## src/rtl/wb_write_arbiter.sv

```systemverilog
// Write-port arbiter for the GPR file: grants one writeback source per cycle.
// Define WB_ARB_RR_EN for round-robin; otherwise fixed priority (req 0 first).
module wb_write_arbiter #(
   parameter int NUM_REQ       = 3,
   parameter int REG_FILE_BITS = 5,
   parameter int REG_FILE_SIZE = 32,
   parameter int REG_SIZE      = 32,
   localparam int IW = (NUM_REQ > 1) ? $clog2(NUM_REQ) : 1
) (
   input  logic                         clk,
   input  logic                         rst,
   input  logic [NUM_REQ-1:0]           req_valid,
   input  logic [NUM_REQ*REG_FILE_BITS-1:0] req_num,
   input  logic [NUM_REQ*REG_SIZE-1:0]  req_value,
   output logic [NUM_REQ-1:0]           req_ready,
   output logic                         rf_we,
   output logic [REG_FILE_BITS-1:0]     rf_write_num,
   output logic [REG_SIZE-1:0]          rf_in_value,
   output logic [REG_FILE_SIZE-1:0]     pending_mask,
   output logic [IW-1:0]                grant_id
);

   logic [IW-1:0]            start;
   logic [IW-1:0]            gnt_idx;
   logic [IW-1:0]            idx;
   logic                     found;
   logic                     accept;
   logic [REG_FILE_BITS-1:0] sel_num;
   logic [REG_SIZE-1:0]      sel_val;
   logic                     we_q;
   logic [REG_FILE_SIZE-1:0] mask_q;

`ifdef WB_ARB_RR_EN
   logic [IW-1:0] rr_ptr;

   always_ff @(posedge clk) begin
      if (rst) begin
         rr_ptr <= '0;
      end else if (accept) begin
         if (gnt_idx == IW'(NUM_REQ - 1))
            rr_ptr <= '0;
         else
            rr_ptr <= gnt_idx + 1'b1;
      end
   end

   assign start = rr_ptr;
`else
   assign start = '0;
`endif

   // First valid requester found scanning upward from start, wrapping.
   always_comb begin
      found   = 1'b0;
      gnt_idx = '0;
      idx     = '0;
      for (int k = 0; k < NUM_REQ; k++) begin
         idx = IW'((int'(start) + k) % NUM_REQ);
         if (!found && req_valid[idx]) begin
            found   = 1'b1;
            gnt_idx = idx;
         end
      end
   end

   assign accept = found && !rst;

   always_comb begin
      req_ready = '0;
      if (accept)
         req_ready[gnt_idx] = 1'b1;
   end

   assign sel_num = req_num[gnt_idx*REG_FILE_BITS +: REG_FILE_BITS];
   assign sel_val = req_value[gnt_idx*REG_SIZE +: REG_SIZE];

   always_ff @(posedge clk) begin
      if (rst) begin
         we_q         <= 1'b0;
         rf_write_num <= '0;
         rf_in_value  <= '0;
         mask_q       <= '0;
         grant_id     <= '0;
      end else if (accept) begin
         grant_id     <= gnt_idx;
         rf_write_num <= sel_num;
         rf_in_value  <= sel_val;
         we_q         <= (sel_num != '0);
         if (sel_num != '0)
            mask_q <= REG_FILE_SIZE'(1) << sel_num;
         else
            mask_q <= '0;
      end else begin
         we_q   <= 1'b0;
         mask_q <= '0;
      end
   end

   // Reset kills the staged write before the register file's negedge capture.
   assign rf_we        = we_q && !rst;
   assign pending_mask = rst ? '0 : mask_q;

endmodule

```

## config.mk

```make
export PLATFORM = asap7
export DESIGN_NAME = wb_write_arbiter
export DESIGN_NICKNAME = d
export VERILOG_FILES = /design/src/rtl/wb_write_arbiter.sv
export SDC_FILE = /design/constraint.sdc
export NUM_CORES = 1
export LEC_CHECK = 0
export ABC_CLOCK_PERIOD_IN_PS = 200
export BUFFER_PORTS_ARGS = -buffer_cell BUFx2_ASAP7_75t_R
export CORE_MARGIN = 1.5
export CORE_UTILIZATION = 47
export CORNER = BC
export DETAILED_ROUTE_END_ITERATION = 16
export GPL_TIMING_DRIVEN = 0
export HOLD_SLACK_MARGIN = 8.0
export PLACE_DENSITY = 0.91
export SLEW_MARGIN = 5
export SYNTH_ARGS = -nofsm -noshare
export SYNTH_HDL_FRONTEND = slang
export SYNTH_SLANG_ARGS = --single-unit
```

## constraint.sdc

```tcl
# times in ps, capacitances in fF
create_clock -name clk -period 200 [get_ports clk]
set_input_delay 20 -clock clk [delete_from_list [all_inputs] [get_ports clk]]
set_output_delay 20 -clock clk [all_outputs]
set_load 1 [all_outputs]
```

After elaboration in Yosys (flattened, before gate mapping)
Cells that the tools add are included.
{"block": "totals", "reg_bits": 72, "out_inout_bits": 75}
{"block": "op_classes", "bitwise": 2, "mul": 1, "n_reduce_logical": 11, "muxes": 9, "n_lt_le_gt_ge": 2, "n_shift": 3}
{"operator": "96-bit by 8-bit indexed part select with 32-bit output", "count": 1}
{"operator": "32-bit two-way mux", "count": 1}
{"operator": "1-bit by 5-bit << shifter with 32-bit output, first input constant", "count": 1}
{"operator": "15-bit by 6-bit indexed part select with 5-bit output", "count": 1}
{"operator": "1-bit logical AND", "count": 5}
{"operator": "2-bit by 3-bit multiplier with 5-bit output, second input constant", "count": 1}
{"operator": "1-bit two-way mux", "count": 5}
{"operator": "5-bit nonzero test", "count": 1}
{"operator": "1-bit logical NOT", "count": 3}
{"operator": "2-bit by 3-bit < comparator with 1-bit output, second input constant", "count": 1}
{"operator": "3-bit two-way mux", "count": 1}
{"operator": "3-bit OR reduction", "count": 1}
{"operator": "1-bit demux with 2-bit select", "count": 1}
{"operator": "2-bit by 1-bit greater-or-equal comparator with 1-bit output, second input constant", "count": 1}
{"operator": "2-bit two-way mux", "count": 1}
{"operator": "1-bit inverter", "count": 2}
{"operator": "2-bit OR reduction", "count": 1}

Longest topological paths before layout
Gate-level depths: netlist (run 1).
{"block": "logic_depth", "depth_word": 12, "depth_mapped": 7}

Worst setup path after synthesis (run 1)
OpenSTA, ideal clock, no wires.
{"block": "synth_path", "kind": "in2reg", "start": "in req_valid[2]", "end": "reg mask_q[17]", "path_stages": 7, "required_ps": 184.8, "arrival_ps": 142.7, "slack_ps": 42.1, "path_cell_list": "BUFx6f -> NOR2x2 -> AO32x1 -> OR3x2 -> NOR2x1 -> BUFx6f -> AND3x2"}
{"block": "synth_between", "elab_chain_cells": 7, "elab_cells_between_ends": 11, "cone_classes": "mul: 1; shift: 2; mux: 2; bitwise: 2; reduce/logical: 4"}
{"item": "from (decl)", "line_no": "12", "rtl": "input logic [NUM_REQ-1:0] req_valid,"}
{"item": "1-bit logical AND (*)", "line_no": "59", "rtl": "if (!found && req_valid[idx]) begin"}
{"item": "2-bit two-way mux", "line_no": "59"}
{"item": "2-bit by 3-bit multiplier with 5-bit output", "line_no": "74", "rtl": "assign sel_num = req_num[gnt_idx*REG_FILE_BITS +: REG_FILE_BITS];"}
{"item": "15-bit by 6-bit indexed part select with 5-bit output", "line_no": "74"}
{"item": "5-bit nonzero test", "line_no": "89", "rtl": "if (sel_num != '0)"}
{"item": "1-bit inverter (no line)"}
{"item": "3-bit OR reduction (no line)"}
{"item": "to (signal assigned)", "line_no": "90", "rtl": "mask_q <= REG_FILE_SIZE'(1) << sel_num;"}
{"item": "to (decl)", "line_no": "31", "rtl": "logic [REG_FILE_SIZE-1:0] mask_q;"}
Mark *: on every way between the ends. The rest lies on a longest branch, timed or not.
A chain may end at the register's enable or synchronous reset.

Worst setup path in the final report (run 1)
{"block": "layout_path", "start": "in req_valid[2]", "end": "reg rf_in_value[27]"}
{"block": "layout_between", "elab_chain_cells": 3, "elab_cells_between_ends": 5, "cone_classes": "shift: 1; mux: 2; reduce/logical: 2"}
{"item": "1-bit logical AND (*)", "line_no": "59"}
{"item": "2-bit two-way mux or 1-bit two-way mux (tied branches)", "line_no": "59"}
{"item": "96-bit by 8-bit indexed part select with 32-bit output or 1-bit logical AND (tied branches)", "line_no": "75, 66"}
{"item": "to (signal assigned)", "line_no": "87", "rtl": "rf_in_value <= sel_val;"}
{"item": "to (decl)", "line_no": "18", "rtl": "output logic [REG_SIZE-1:0] rf_in_value,"}
Marks and branches as above.

==> results.sh, run 1 <==
export IMPL_post_route_worst_setup_slack_ps=44.7
export IMPL_fp_row_count=37
export IMPL_yosysUniqueCellTypes=28
export IMPL_mappedNetlistNets=474
export IMPL_placedInstanceArea_um2=64.0
export IMPL_worst_hold_path_type="primary input to register"
export IMPL_rsz_0062_raised_after_global_routing="false"
export IMPL_power_per_cell_area_nw_per_um2=17200
export IMPL_maxSlewViolCount=0
export IMPL_period_needed_ps=155
export IMPL_maxSlewHeadroom_pct=87.3
export IMPL_place_port_buffers=188
export IMPL_crit_share_post_route_pct=77.7
export IMPL_clock_skew_ps=0
export IMPL_design_portCount=191
export IMPL_report_power_total_mw=1.25
export IMPL_cts_buffer_depth=2
export IMPL_antenna_cells_inserted=0
export IMPL_area_growth_syn_to_layout_pct=51.0
export IMPL_worst_hold_slack_ps=10.6
export IMPL_core_area_um2=101
export IMPL_worst_r2r_cell_count=3
export IMPL_detailed_place_hpwl_um=1090
export IMPL_num_nets_final=772
export IMPL_power_leakage_nw=44.9
export IMPL_timing_setup_tns_ps=0
export IMPL_maximum_number_of_pins_on_one_net_before_global_route_repair=14
export IMPL_post_layout_nonfiller_instances=735
export IMPL_die_height_um=13.1
export IMPL_floorplan_die_width_um=13.1
export IMPL_clockPowerShare_pct=26.9
export IMPL_route_detailed_drc=0
export IMPL_p_int_mw=0.885
export IMPL_peakVddDrop_v=0.00626
export IMPL_switching_share_of_total_power_pct=29.5
export IMPL_cap_violations=0
export IMPL_global_route_usage_total_pct=11.1
export IMPL_tritoncts="built"
export IMPL_syn_avg_cell_area_um2=0.135
export IMPL_postSynthRegisterBits=72
export IMPL_cts_buffers=9
export IMPL_globalplace_congestion=0.603
export IMPL_drt_iter0_markers=136
export IMPL_path_class="primary input to register"
export IMPL_post_cts_setup_buffer_count=0
export IMPL_total_switching_power_mw=0.370
export IMPL_die_area_um2=172
export IMPL_hold_path_cell_count=3
export IMPL_initial_core_util_pct=47.8
export IMPL_worst_setup_path_end_kind="register"
export IMPL_timing_hold_violations_final=0
export IMPL_cp_data_required_time_ps=247
export IMPL_cts_root_buffer="BUFx2"
export IMPL_worst_pin_slew_ps=40.5
export IMPL_clkSinkCount=72
export IMPL_postLayoutCellArea_um2=72.7
export IMPL_number_of_global_route_vias_before_repair=4754
export IMPL_htree_num_levels=3
export IMPL_fin_util_pct=72.1
export IMPL_max_clock_freq_ghz=6.44
export IMPL_share_of_the_synthesized_area_in_the_top_cell_type_pct=43.6
export IMPL_viasPerCell=6.57
export IMPL_antenna_left=0
export IMPL_yosys_warnings=1
export IMPL_crit_path_start_kind="primary input"
export IMPL_synthCells=358
export IMPL_synthesis_area_um2=48.2
export IMPL_cp_data_arrival_time_ps=202
export IMPL_clk_pin_slew_worst_paths_ps=29
export IMPL_final_fill_count=440
export IMPL_synth_area_leader_cell="DFFHQNx1"
export IMPL_detail_route_wirelength_um=1620
export IMPL_run_status="finished, final reports clean"
export IMPL_overflow=0
export IMPL_proportion_of_layout_cells_with_a_drive_suffix_above_1_pct=65.2
export IMPL_p_seq_share_pct=46.6
export IMPL_synth_top_cells_by_area="DFFHQNx1, OA22x2, AO32x1"
export IMPL_drt_wirelength_per_cell_um=2.20
export IMPL_dp_cells=620
export IMPL_drt_pass1_iterations=4
export IMPL_place_worst_setup_slack_ps=17.9
export IMPL_synth_yosys_seq_area_share_pct=43.6
export IMPL_vias=4829
export IMPL_worst_path_max_fanout=10
export IMPL_timing_final_setup_violations=0
export IMPL_grt_pass1_wl_um=2470
export IMPL_comb_power_share_pct=26.5
export IMPL_worst_skew_pair_late_latency_ps=48
[final timing paths]
check	startpoint	end	slack, ps
setup reg to reg	rf_in_value[11]	rf_in_value[11]	109
hold / removal	rst	rf_write_num[0]	11
setup / recovery	req_valid[2]	rf_in_value[27]	45
hold reg to reg	rf_write_num[0]	rf_write_num[0]	45
[cell usage in the layout, fill, tap and decap left out, types with 2 or more instances in the layout]
cell type and instances:
BUFx2 314, DFFHQNx1 72, INVx1 42, AO32x1 39, NOR2x1 38, OR2x2 34, OA22x2 32, AND3x1 22
AND3x2 10, AND2x2 9, OR3x1 5, NOR2x2 5, BUFx6f 4, AND4x1 4, BUFx3 3, OR3x2 3
AND2x4 3, BUFx4f 2, INVx2 2, OA21x2 2, NOR3x1 2, AO21x1 2, INVx5 2, INVx3 2
[registers in the layout (all words and copies together) (netlist names)]
signal,flops
rf_in_value,32
rf_write_num,5
mask_q,32
grant_id,2
we_q,1
[kinds of logic (layout without fill, tap and decap cells)]
kind of cell,count (synthesis),count (layout),synth area share (%)
simple gates,137,137,26.7
compound gates,78,78,20.9
flops,72,72,43.6
buf+inv,70,373,8.78
other cells,1,1,0.0908
[layer usage]
metal  routed length [um]  track usage [%]  part of all wire [%]
M7                      0                0                     0
M6                      0                0                     0
M5                    107             5.21                   6.6
M4                    290             8.94                    18
M3                    747             21.7                    46
M2                    475             18.6                    29
[power by group through the flow]
stage                     registers [mW]  logic, mW  clock network, mW
after CTS                          0.584      0.322              0.337
after global routing               0.586      0.343              0.353
after global placement             0.604      0.267                  0
final                              0.585      0.332              0.337
after detailed placement           0.605      0.271                  0
after floorplan                    0.604      0.169                  0
[what timing repair did]
item | 4_1_cts | 5_1_grt
hold buffers | 99 | 0
hold endpoints to repair | 33 | 0
gates resized for setup | 0 | 0
[Yosys cell counts]
| cell type | n |
|---|---|
| OR3x2 | 3 |
| BUFx3 | 3 |
| BUFx2 | 18 |
| AND2x2 | 9 |
| NAND2x1 | 1 |
| AO21x1 | 2 |
| NOR2x1 | 38 |
| INVx1 | 42 |
| DFFHQNx1 | 72 |
| TIELOx1 | 1 |
| AO21x2 | 1 |
| AND3x1 | 22 |
| INVx2 | 2 |
| OR2x2 | 34 |
| AND3x2 | 10 |
| OA21x2 | 2 |
| OR3x1 | 5 |
| AND2x4 | 3 |
| NOR3x1 | 2 |
| OA221x2 | 1 |
| BUFx6f | 4 |
| AND4x1 | 4 |
| OR4x1 | 1 |
| AOI21x1 | 1 |
| OA22x2 | 32 |
| BUFx4f | 1 |
| NOR2x2 | 5 |
| AO32x1 | 39 |
[critical path, cell delays in order]
cell    delay (ps)
BUFx2           11
BUFx6f          15
BUFx2           15
INVx2            9
OR3x1           31
BUFx2           27
OA22x2          22
BUFx2           13
AO32x1          21
BUFx2           14
[final cells by class]
| cell class | instances | area, um^2 | share of cell area [%] |
|---|---|---|---|
| inverters | 44 | 1.95 | 2.69 |
| clock inverters | 5 | 0.467 | 0.642 |
| clock buffers | 11 | 1.01 | 1.38 |
| repair buffers | 287 | 20.9 | 28.8 |
| well taps | 74 | 2.16 | 2.97 |
| multi-input cells | 215 | 22.9 | 31.5 |
| tie cells | 1 | 0.0437 | 0.0601 |
| flip-flops and latches | 72 | 21.0 | 28.9 |
| plain buffers | 26 | 2.27 | 3.13 |
No activity file was read; power rests on OpenSTA's default activity.
==> run 2: changes to the inputs <==
--- a/config.mk
+++ b/config.mk
@@ -5,7 +5,7 @@
 export SDC_FILE = /design/constraint.sdc
 export NUM_CORES = 1
 export LEC_CHECK = 0
-export ABC_CLOCK_PERIOD_IN_PS = 200
+export ABC_CLOCK_PERIOD_IN_PS = 150
 export BUFFER_PORTS_ARGS = -buffer_cell BUFx2_ASAP7_75t_R
 export CORE_MARGIN = 1.5
 export CORE_UTILIZATION = 47
==> constraint.sdc (replaced) <==
# times in ps, capacitances in fF
create_clock -name clk -period 150 [get_ports clk]
set_input_delay 15 -clock clk [delete_from_list [all_inputs] [get_ports clk]]
set_output_delay 15 -clock clk [all_outputs]
set_load 1 [all_outputs]
==> results.sh, run 2 (same netlist as run 1, synthesis figures left out) <==
export IMPL_layout_top_registers="mask_q (32), rf_in_value (32), rf_write_num (5)"
export IMPL_layout_commonest_cell="BUFx2"
export IMPL_globalplace_congestion=0.602
export IMPL_crit_share_post_route_pct=102
export IMPL_clkSinkCount=72
export IMPL_switching_share_of_total_power_pct=28.5
export IMPL_cts_buffer_depth=2
export IMPL_cp_data_arrival_time_ps=199
export IMPL_power_leakage_nw=46.5
export IMPL_cp_num_buf_inv=7
export IMPL_failing_checks="setup timing"
export IMPL_drt_iter0_markers=106
export IMPL_peakVddDrop_v=0.00923
export IMPL_viasPerCell=6.60
export IMPL_fp_row_count=37
export IMPL_path_class="primary input to register"
export IMPL_core_area_um2=101
export IMPL_antenna_left=0
export IMPL_clockPowerShare_pct=29.5
export IMPL_slowest_stage_cell_on_the_critical_path="OR3x1"
export IMPL_clock_skew_ps=0
export IMPL_detailed_place_hpwl_um=1120
export IMPL_rsz_0062_raised_after_global_routing="true"
export IMPL_place_port_buffers=188
export IMPL_antenna_cells_inserted=0
export IMPL_design_portCount=191
export IMPL_fin_util_pct=74.4
export IMPL_clk_pin_slew_worst_paths_ps=27
export IMPL_die_area_um2=172
export IMPL_drt_wirelength_per_cell_um=2.28
export IMPL_worst_path_largest_cell_delay_ps=32
export IMPL_power_per_cell_area_nw_per_um2=23500
export IMPL_worst_setup_path_end_kind="register"
export IMPL_ordered_list_of_cells_on_the_worst_path="BUFx2, BUFx12f, BUFx2, INVx2, OR3x1, BUFx2, OA22x2, BUFx2, AO32x1, BUFx2"
export IMPL_layout_common_cells="BUFx2, DFFHQNx1, INVx1"
export IMPL_number_of_global_route_vias_before_repair=4993
export IMPL_cpMostUsedCell="BUFx2"
export IMPL_worst_hold_path_type="primary input to register"
export IMPL_cts_root_buffer="BUFx2"
export IMPL_cap_violations=0
export IMPL_worst_pin_slew_ps=42.9
export IMPL_period_needed_ps=152
export IMPL_final_fill_count=408
export IMPL_total_switching_power_mw=0.503
export IMPL_floorplan_die_width_um=13.1
export IMPL_worst_skew_pair_late_latency_ps=47
export IMPL_vias=5026
export IMPL_comb_power_share_pct=26.3
export IMPL_post_route_worst_setup_slack_ps=-2.44
export IMPL_p_int_mw=1.26
export IMPL_cp_data_required_time_ps=197
export IMPL_grt_pass1_wl_um=2560
export IMPL_tritoncts="built"
export IMPL_p_seq_share_pct=44.2
export IMPL_detail_route_wirelength_um=1730
export IMPL_crit_path_start_kind="primary input"
export IMPL_cts_buffers=9
export IMPL_maxSlewViolCount=0
export IMPL_maximum_number_of_pins_on_one_net_before_global_route_repair=14
export IMPL_run_status="complete, but fails checks"
export IMPL_initial_core_util_pct=47.8
export IMPL_global_route_usage_total_pct=11.5
export IMPL_cpLargestDelayFamily="buffers and inverters"
export IMPL_worst_path_max_fanout=10
export IMPL_timing_hold_violations_final=0
export IMPL_timing_final_setup_violations=12
export IMPL_drt_pass1_iterations=4
export IMPL_route_detailed_drc=0
export IMPL_max_clock_freq_ghz=6.56
export IMPL_overflow=0
export IMPL_num_nets_final=798
export IMPL_die_height_um=13.1
export IMPL_proportion_of_layout_cells_with_a_drive_suffix_above_1_pct=66.5
export IMPL_area_growth_syn_to_layout_pct=55.8
export IMPL_report_power_total_mw=1.77
export IMPL_htree_num_levels=3
export IMPL_maxSlewHeadroom_pct=86.6
-- run 2: cell count changes in the layout (fill, tap and decap cells not counted), sizes merged --
cell	previous run	this run
BUF	324	350
-- run 2: repair_timing --
action / in CTS / in global routing
hold buffers: 117 / 8
gates resized for setup: 0 / 1
endpoints found under the setup margin: 0 / 7
setup buffers: 0 / 0
hold endpoints to repair: 36 / 8
-- run 2: layer usage --
layer / GRT usage, % / routed length, um / part of all wire (%) / up-vias
M7: 0 / 0 / 0 / -
M6: 0 / 0 / 0 / 0
M5: 5.18 / 119 / 6.9 / 0
M4: 8.98 / 315 / 18 / 131
M3: 24.0 / 823 / 47 / 530
M2: 18.3 / 475 / 27 / 2470
M1: - / - / - / 1895
-- run 2: final cells by class --
cell class | instances | area [um^2] | area share (%)
plain buffers | 26 | 2.42 | 3.23
clock buffers | 11 | 1.33 | 1.77
clock inverters | 5 | 0.423 | 0.563
inverters | 44 | 1.95 | 2.60
multi-input cells | 215 | 22.9 | 30.5
flip-flops and latches | 72 | 21.0 | 28.0
well taps | 74 | 2.16 | 2.88
tie cells | 1 | 0.0437 | 0.0583
repair buffers | 313 | 22.8 | 30.4
-- run 2: path summary, 6_finish.rpt --
check | start | endpoint | slack, ps | depth (start not counted)
setup / recovery | req_valid[2] | rf_in_value[15] | -2 | 10
hold / removal | req_value[26] | rf_in_value[26] | 10 | 4
setup reg to reg | rf_in_value[5] | rf_in_value[5] | 54 | 3
hold reg to reg | rf_write_num[0] | rf_write_num[0] | 44 | 2
-- run 2: power groups by stage --
stage | registers (mW) | clock network [mW] | logic [mW]
floorplan | 0.805 | 0 | 0.226
global placement | 0.806 | 0 | 0.357
detailed placement | 0.806 | 0 | 0.363
CTS | 0.779 | 0.516 | 0.442
global route | 0.782 | 0.537 | 0.479
finish | 0.781 | 0.520 | 0.465
-- run 2: through the flow --
stage / std cells / TNS [ps] / area [um^2] / worst slack [ps] / hold slack [ps]
after floorplan: 358 / -4.07 / 48.3 / -0.500 / 30.6
after global placement: 620 / -1235 / 64.2 / -24.5 / 32.7
after detailed placement: 620 / -1335 / 64.2 / -25.9 / 33.1
after CTS: 753 / 0 / 74.4 / 3.42 / 8.06
after global routing: 761 / -4.36 / 75.0 / -1.06 / 7.98
final: 761 / -15.6 / 75.0 / -2.44 / 10.1
-- run 2: worst reg2reg max path, stage delays in order (launching register included) --
cell      delay [ps]
DFFHQNx1          41
INVx1             12
AO32x1            23
BUFx2             15
